--- src/rtl/dcache_ctrl.sv ---
// -----------------------------------------------------------------------------
// dcache_ctrl
//   Controller for a write-back, write-allocate, direct-mapped data cache. It
//   sequences the D-cache tag/data SRAM from the CPU side and moves whole blocks
//   to and from main memory. Only one request is in flight at a time.
//
// Ports
//   clk, rst          clock (posedge) and asynchronous active-high reset
//   cpu_*             CPU request (req/wen/addr/be/wdata) and response (ready/rdata)
//   sram_*            D-cache SRAM control (en/wen/dmem_wen/bytes/block_addr/wdata)
//                     and its combinational lookup results (hit/dirty/victim_tag/rdata)
//   mem_*             main-memory block port (req/wen/addr/wdata, ready/rdata)
//
// Sequence: IDLE latches the request, LOOKUP probes the SRAM, a dirty miss
// goes through WRITEBACK, every miss goes through REFILL and INSTALL, and
// INSTALL replays the request in LOOKUP, where it is then a guaranteed hit.
// -----------------------------------------------------------------------------
module dcache_ctrl #(
    parameter  int TAG_W       = 22,
    parameter  int INDEX_W     = 6,
    parameter  int OFF_W       = 4,
    localparam int BLOCK_BYTES = 2 ** OFF_W,
    localparam int BLOCK_BITS  = 8 * BLOCK_BYTES,
    localparam int BADDR_W     = TAG_W + INDEX_W,
    localparam int WORD_W      = OFF_W - 2
) (
    input  logic                   clk,
    input  logic                   rst,

    input  logic                   cpu_req,
    input  logic                   cpu_wen,
    input  logic [31:0]            cpu_addr,
    input  logic [3:0]             cpu_be,
    input  logic [31:0]            cpu_wdata,
    output logic                   cpu_ready,
    output logic [31:0]            cpu_rdata,

    output logic                   sram_en,
    output logic                   sram_wen,
    output logic                   sram_dmem_wen,
    output logic [BLOCK_BYTES-1:0] sram_bytes,
    output logic [BADDR_W-1:0]     sram_block_addr,
    output logic [BLOCK_BITS-1:0]  sram_wdata,
    input  logic                   sram_hit,
    input  logic                   sram_dirty,
    input  logic [TAG_W-1:0]       sram_victim_tag,
    input  logic [BLOCK_BITS-1:0]  sram_rdata,

    output logic                   mem_req,
    output logic                   mem_wen,
    output logic [BADDR_W-1:0]     mem_addr,
    output logic [BLOCK_BITS-1:0]  mem_wdata,
    input  logic                   mem_ready,
    input  logic [BLOCK_BITS-1:0]  mem_rdata
);

    typedef enum logic [2:0] {
        S_IDLE,
        S_LOOKUP,
        S_WRITEBACK,
        S_REFILL,
        S_INSTALL
    } state_t;

    state_t                  state_q,  state_d;
    logic [BADDR_W-1:0]      blk_q,    blk_d;      // latched {tag,index}
    logic [WORD_W-1:0]       word_q,   word_d;     // latched word within block
    logic                    wen_q,    wen_d;
    logic [3:0]              be_q,     be_d;
    logic [31:0]             wdata_q,  wdata_d;
    logic [TAG_W-1:0]        victim_q, victim_d;
    // One line buffer serves both directions: it holds the victim during
    // WRITEBACK and the fetched block during INSTALL, never both at once.
    logic [BLOCK_BITS-1:0]   line_q,   line_d;

    // Word accesses only; the two lowest address bits carry no information.
    logic unused_addr_lsb;
    assign unused_addr_lsb = ^cpu_addr[1:0];

    // NOTE: state registers use non-blocking assignments so every flop samples
    // the pre-edge value of every other flop.
    always_ff @(posedge clk or posedge rst) begin
        if (rst) begin
            state_q  <= S_IDLE;
            blk_q    <= '0;
            word_q   <= '0;
            wen_q    <= 1'b0;
            be_q     <= '0;
            wdata_q  <= '0;
            victim_q <= '0;
            line_q   <= '0;
        end else begin
            state_q  <= state_d;
            blk_q    <= blk_d;
            word_q   <= word_d;
            wen_q    <= wen_d;
            be_q     <= be_d;
            wdata_q  <= wdata_d;
            victim_q <= victim_d;
            line_q   <= line_d;
        end
    end

    always_comb begin
        // NOTE: every signal written below gets a default first, so no path
        // through the case statement can leave a latch behind.
        state_d         = state_q;
        blk_d           = blk_q;
        word_d          = word_q;
        wen_d           = wen_q;
        be_d            = be_q;
        wdata_d         = wdata_q;
        victim_d        = victim_q;
        line_d          = line_q;

        cpu_ready       = 1'b0;
        cpu_rdata       = '0;
        sram_en         = 1'b0;
        sram_wen        = 1'b0;
        sram_dmem_wen   = 1'b0;
        sram_bytes      = '0;
        sram_block_addr = '0;
        sram_wdata      = '0;
        mem_req         = 1'b0;
        mem_wen         = 1'b0;
        mem_addr        = '0;
        mem_wdata       = '0;

        unique case (state_q)
            S_IDLE: begin
                if (cpu_req) begin
                    blk_d   = cpu_addr[31:OFF_W];
                    word_d  = cpu_addr[OFF_W-1:2];
                    wen_d   = cpu_wen;
                    be_d    = cpu_be;
                    wdata_d = cpu_wdata;
                    state_d = S_LOOKUP;
                end
            end

            S_LOOKUP: begin
                sram_en         = 1'b1;
                sram_block_addr = blk_q;
                if (sram_hit) begin
                    cpu_ready = 1'b1;
                    state_d   = S_IDLE;
                    if (wen_q) begin
                        // Store merges into the line in the same cycle; the
                        // word is replicated and the byte mask picks the lane.
                        sram_wen   = 1'b1;
                        sram_bytes = BLOCK_BYTES'(be_q) << {word_q, 2'b00};
                        sram_wdata = {(BLOCK_BITS / 32){wdata_q}};
                    end else begin
                        cpu_rdata = sram_rdata[{word_q, 5'b00000} +: 32];
                    end
                end else if (sram_dirty) begin
                    line_d   = sram_rdata;
                    victim_d = sram_victim_tag;
                    state_d  = S_WRITEBACK;
                end else begin
                    state_d = S_REFILL;
                end
            end

            S_WRITEBACK: begin
                mem_req   = 1'b1;
                mem_wen   = 1'b1;
                mem_addr  = {victim_q, blk_q[INDEX_W-1:0]};
                mem_wdata = line_q;
                if (mem_ready) begin
                    state_d = S_REFILL;
                end
            end

            S_REFILL: begin
                mem_req  = 1'b1;
                mem_addr = blk_q;
                if (mem_ready) begin
                    line_d  = mem_rdata;
                    state_d = S_INSTALL;
                end
            end

            S_INSTALL: begin
                // Full-block write that also sets the tag and clears dirty;
                // the replayed LOOKUP then serves the original request.
                sram_en         = 1'b1;
                sram_wen        = 1'b1;
                sram_dmem_wen   = 1'b1;
                sram_bytes      = '1;
                sram_block_addr = blk_q;
                sram_wdata      = line_q;
                state_d         = S_LOOKUP;
            end

            default: begin
                state_d = S_IDLE;
            end
        endcase
    end

endmodule

--- config.mk ---
export PLATFORM = asap7
export DESIGN_NAME = dcache_ctrl
export DESIGN_NICKNAME = d
export VERILOG_FILES = /design/src/rtl/dcache_ctrl.sv
export SDC_FILE = /design/constraint.sdc
export NUM_CORES = 1
export LEC_CHECK = 0
export CAP_MARGIN = 20
export CELL_PAD_IN_SITES_DETAIL_PLACEMENT = 0
export CELL_PAD_IN_SITES_GLOBAL_PLACEMENT = 1
export CORE_ASPECT_RATIO = 1.1
export CORE_MARGIN = 1
export CORE_UTILIZATION = 41
export CORNER = WC
export DETAILED_ROUTE_END_ITERATION = 6
export DONT_BUFFER_PORTS = 1
export GPL_TIMING_DRIVEN = 0
export PLACE_DENSITY = 0.8
export SYNTH_ARGS = -nofsm -noshare
export SYNTH_HDL_FRONTEND = slang
export SYNTH_SLANG_ARGS = --single-unit
--- constraint.sdc ---
# times in ps, capacitances in fF
create_clock -name clk -period 2200 [get_ports clk]
set_input_delay 110 -clock clk [delete_from_list [all_inputs] [get_ports clk]]
set_output_delay 110 -clock clk [all_outputs]
set_load 2 [all_outputs]
Word-level counts from Yosys, hierarchy flattened:

Cells that the tools add are included.

* register bits: 220
* latch bits: 0
* RAM bits: 0
* ROM bits: 0
* output and inout bits: 366
* memories kept: 0

* add/sub/neg operators: 0
* multiply operators: 0
* div/mod/pow operators: 0
* magnitude comparators: 0
* equal/unequal tests: 9
* shift-type cells: 2
* multiplexer cells: 31
* bitwise gates (word level): 1
* reductions and logical operators: 8

Operators with widths (count)
* 128-bit 2-to-1 mux: 6
* 128-bit case mux with 2 select lines: 2
* 128-bit by 8-bit variable part select with 32-bit output: 1
* 32-bit 2-to-1 mux: 3
* 28-bit case mux with 2 select lines: 1
* 16-bit 2-to-1 mux: 2
* 16-bit case mux with 2 select lines: 1
* 28-bit 2-to-1 mux: 1
* 4-bit by 4-bit left shift with 16-bit output: 1
* 3-bit case mux with 5 select lines: 1
* 2-bit inequality test (second input constant): 5
* 1-bit 2-to-1 mux: 9
* 3-bit 2-to-1 mux: 3
* 3-bit by 2-bit == test with 1-bit output (second input constant): 2
* 3-bit AND reduction: 2
* 4-bit AND reduction: 1
* 2-bit OR reduction: 2
* 3-bit by 1-bit == test with 1-bit output (second input constant): 1
* 3-bit == test (second input constant): 1
* 3-bit zero test: 1
* 2-bit 2-to-1 mux: 1
* 1-bit case mux with 2 select lines: 1
* 2-bit AND reduction: 1
* 2-bit nonzero test: 1
* 1-bit NOT: 1

Logic depth before layout (Yosys ltp):

* depth in word-level cells: 4
* mapped depth: 8

Worst setup path before layout:

No wires, ideal clock.

* kind: register to output
* from: register state_q[0]
* to: output cpu_rdata[1]
* arrival time: 358.8 ps
* required time: 2090.0 ps
* path slack: 1731.2 ps
* cell stages (with the launch flop): 7
* path buffers: 2
* cells stage by stage: DFFASRHQNx1 INVx2 AND2x4 AND4x1 BUFx2 OA211x2 BUFx2

* cells in the longest elaborated chain, start to end: 2

RTL lines
* start: declaration: RTL line 65 `state_t state_q, state_d;`
* start signal: assignment: RTL line 93 `state_q <= state_d;`
* 3-bit by 1-bit == test with 1-bit output: RTL line 129 `unique case (state_q)`
* 32-bit 2-to-1 mux: RTL line 129
* end: declaration: RTL line 36 `output logic [31:0] cpu_rdata,`

No other way between the ends.

Worst setup path in the final report:

* from: register state_q[0]
* to: output cpu_rdata[3]

Same word-level chain as after synthesis.

==> flow_summary.ini <==
[synth]
ys_seq_elements = 220
synth_warnings = 1
synth_top_area_share_pct = 35.6
yosysUniqueCellTypes = 28
synthTopCellsByArea = DFFASRHQNx1, OA211x2, NAND2x1
syn_avg_cell_area_um2 = 0.132
yosysTopAreaCell = DFFASRHQNx1
synth_commonest_cells = NAND2x1, DFFASRHQNx1, OA211x2
ys_seq_area_share_pct = 35.6
syn_inst = 1779
yosysMostFrequentCell = NAND2x1
netlist_area_um2 = 234
ys.flop_type = DFFASRHQNx1
synthArstFlopShare_pct = 100

[clocking]
path_clk_slew_ps = 23
clock-root-buffer = BUFx8
cts_tree = done
cts_setup_buffers = 0
clockBufferDepth = 3
cts_sinks = 220
htree_levels = 1
clk_latency_ps = 120
cts_buffers = 15

[status]
status = completed

[detailed_routing]
num_vias = 20300
drt_iter0_drc = 523
wl_m3_um = 4420
wire_per_inst_um = 4.34
ant_nets = 0
drc = 0
via_per_inst = 8.83
drt_pass1_iterations = 4
routed_wl_um = 10000
wirelength_m2_um = 3020
dr_wl_m4_um = 1800

[min_path]
min-delay-start = mem_ready
holdPathEnd = state_q[1]
min_path_cells = 2
min_path_type = primary input to register

[place]
dp_cells = 2188
place_congestion = 0.642
dpl.hpwl_um = 8090
numPortBuffers = 0

[final_layout]
antenna_cells = 0
fin_cells = 2304
multi_input_area_um2 = 120
fillers = 2965
layout-drive-gt1-share_pct = 34.5
ff_latch_area_um2 = 83.4
final_net_count = 2465
area_growth_pct = 12.4

[critical_path]
cp_data_arrival_time_ps = 590
critPathLaunchType = register
r2r-start = state_q[0]
r2r_slack_ps = 1738
r2r_end = line_q[105]
worst_r2r_path_depth = 6
endpoint_kind = output pin
path_max_fanout = 10
path_class = register to output pin
worstPathRequired_ps = 2090

[sta]
finalCritPeriodShare_pct = 31.8
finClkSkew_ps = 10.0
timing.hold.ws_ps = 5.80
hold_viol_final = 0
max_slew_margin_pct = 52.9
tightestPinTransition_ps = 151
rsz0062_at_grt = no
finalCriticalPeriod_ps = 700
setup_tns_ps = 0
setup_viol = 0
fmax_ghz = 1.43
maxSlewViolCount = 0

[power]
comb_power_share_pct = 59.6
vdd_drop_max_uv = 691
powerDensity_mw_per_mm2 = 2760
power_leakage_nw = 2810
power_frac_seq_pct = 30.1
netSwitchingPower_mw = 0.349
internal_power_mw = 0.377
switching_share_pct = 47.9
p_total_mw = 0.728
power_frac_clock_pct = 10.3

[global_routing]
grt_overflow = 0
grt_util_all_layers_pct = 17.1
grt_pass1_vias = 17700
grt_max_degree = 37
grt_pass1_wl_um = 13300

[die]
die_h_um = 27.1
die-width_um = 24.8
ios = 719
core_area_um2 = 565
start_util_pct = 41.5
num_rows = 92
die_area_um2 = 672

[job]
cap_violations = 0
flip-flops by register name, summed over array words and instances, names as in the netlist:
register and cells:
be_q 4, blk_q 28, line_q 128, state_q 3
victim_q 22, wdata_q 32, wen_q 1, word_q 2
how the worst max path moves through the flow:
stage                           from  cells past startpoint             to
after floorplan                  rst                      1        be_q[0]
after global placement           rst                      1     line_q[25]
after detailed placement  state_q[2]                      5  mem_wdata[35]
after CTS                 state_q[0]                      6   cpu_rdata[3]
after global routing      state_q[2]                      5  mem_wdata[35]
final                     state_q[0]                      6   cpu_rdata[3]
metal layers:
layer | part of all wire, % | track usage, %
M5 | 7.5 | 7.27
M4 | 18 | 10.3
M7 | 0.14 | 0.133
M3 | 44 | 32.4
M6 | 0.040 | 0.0371
M2 | 30 | 34.5
cell usage in the layout (no fill, tap or decap):
cell type and instances:
AND2x2 35, AND2x4 2, AND3x1 2, AND4x1 1
AO21x1 34, AOI21x1 1, AOI22x1 128, BUFx10 1
BUFx12f 2, BUFx16f 18, BUFx2 270, BUFx3 46
BUFx4f 4, BUFx6f 33, BUFx8 6, DFFASRHQNx1 220
INVx1 191, INVx2 2, INVx3 1, INVx4 3
INVx5 1, NAND2x1 273, NAND2x2 1, NOR2x1 162
OA211x2 214, OA21x2 92, OAI21x1 19, OAI22x1 128
OR2x2 1, OR3x1 6, OR4x1 1, OR5x1 2
TIEHIx1 220
metrics by stage:
stage	worst slack [ps]	area (µm²)	utilization, %
floorplan	1025	244	-
global placement	661	249	44.2
detailed placement	1637	251	44.5
CTS	1503	264	46.7
global route	1486	264	46.7
finish	1500	264	46.7
what timing repair did:
item	4_1_cts	5_1_grt
hold buffers	91	0
hold endpoints to repair	117	0
gates resized for setup	0	0
worst max-delay path: stages, from the launching register on:
cell and delay, ps:
DFFASRHQNx1 117, INVx2 42, AND2x4 49, AND4x1 92, BUFx2 74, OA211x2 53
BUFx2 35
power by group through the flow:
stage | clock, mW | sequential, mW | combinational (mW)
after floorplan | 0 | 0.211 | 0.355
after CTS | 0.0748 | 0.218 | 0.431
after global routing | 0.0774 | 0.221 | 0.449
after detailed placement | 0 | 0.220 | 0.428
after global placement | 0 | 0.221 | 0.424
final | 0.0750 | 0.219 | 0.434
cells by family (layout without fill, tap and decap cells):
| family | after synthesis | after routing | synth area share (%) |
|---|---|---|---|
| compound gates | 616 | 616 | 32.8 |
| simple gates | 486 | 486 | 18.2 |
| buf+inv | 456 | 578 | 13.3 |
| flops | 220 | 220 | 35.6 |
| other cells | 1 | 220 | 0.0187 |
area by class of cell:
cell class	instances	area share (%)
buffer	261	8.60
clock buffer	22	2.02
clock inverter	3	0.0940
inverter	195	3.29
multi-input combinational	1102	45.4
sequential	220	31.6
tap	184	2.04
tie	220	3.65
timing repair buffer	97	3.25
(Power assumes the default switching activity.)
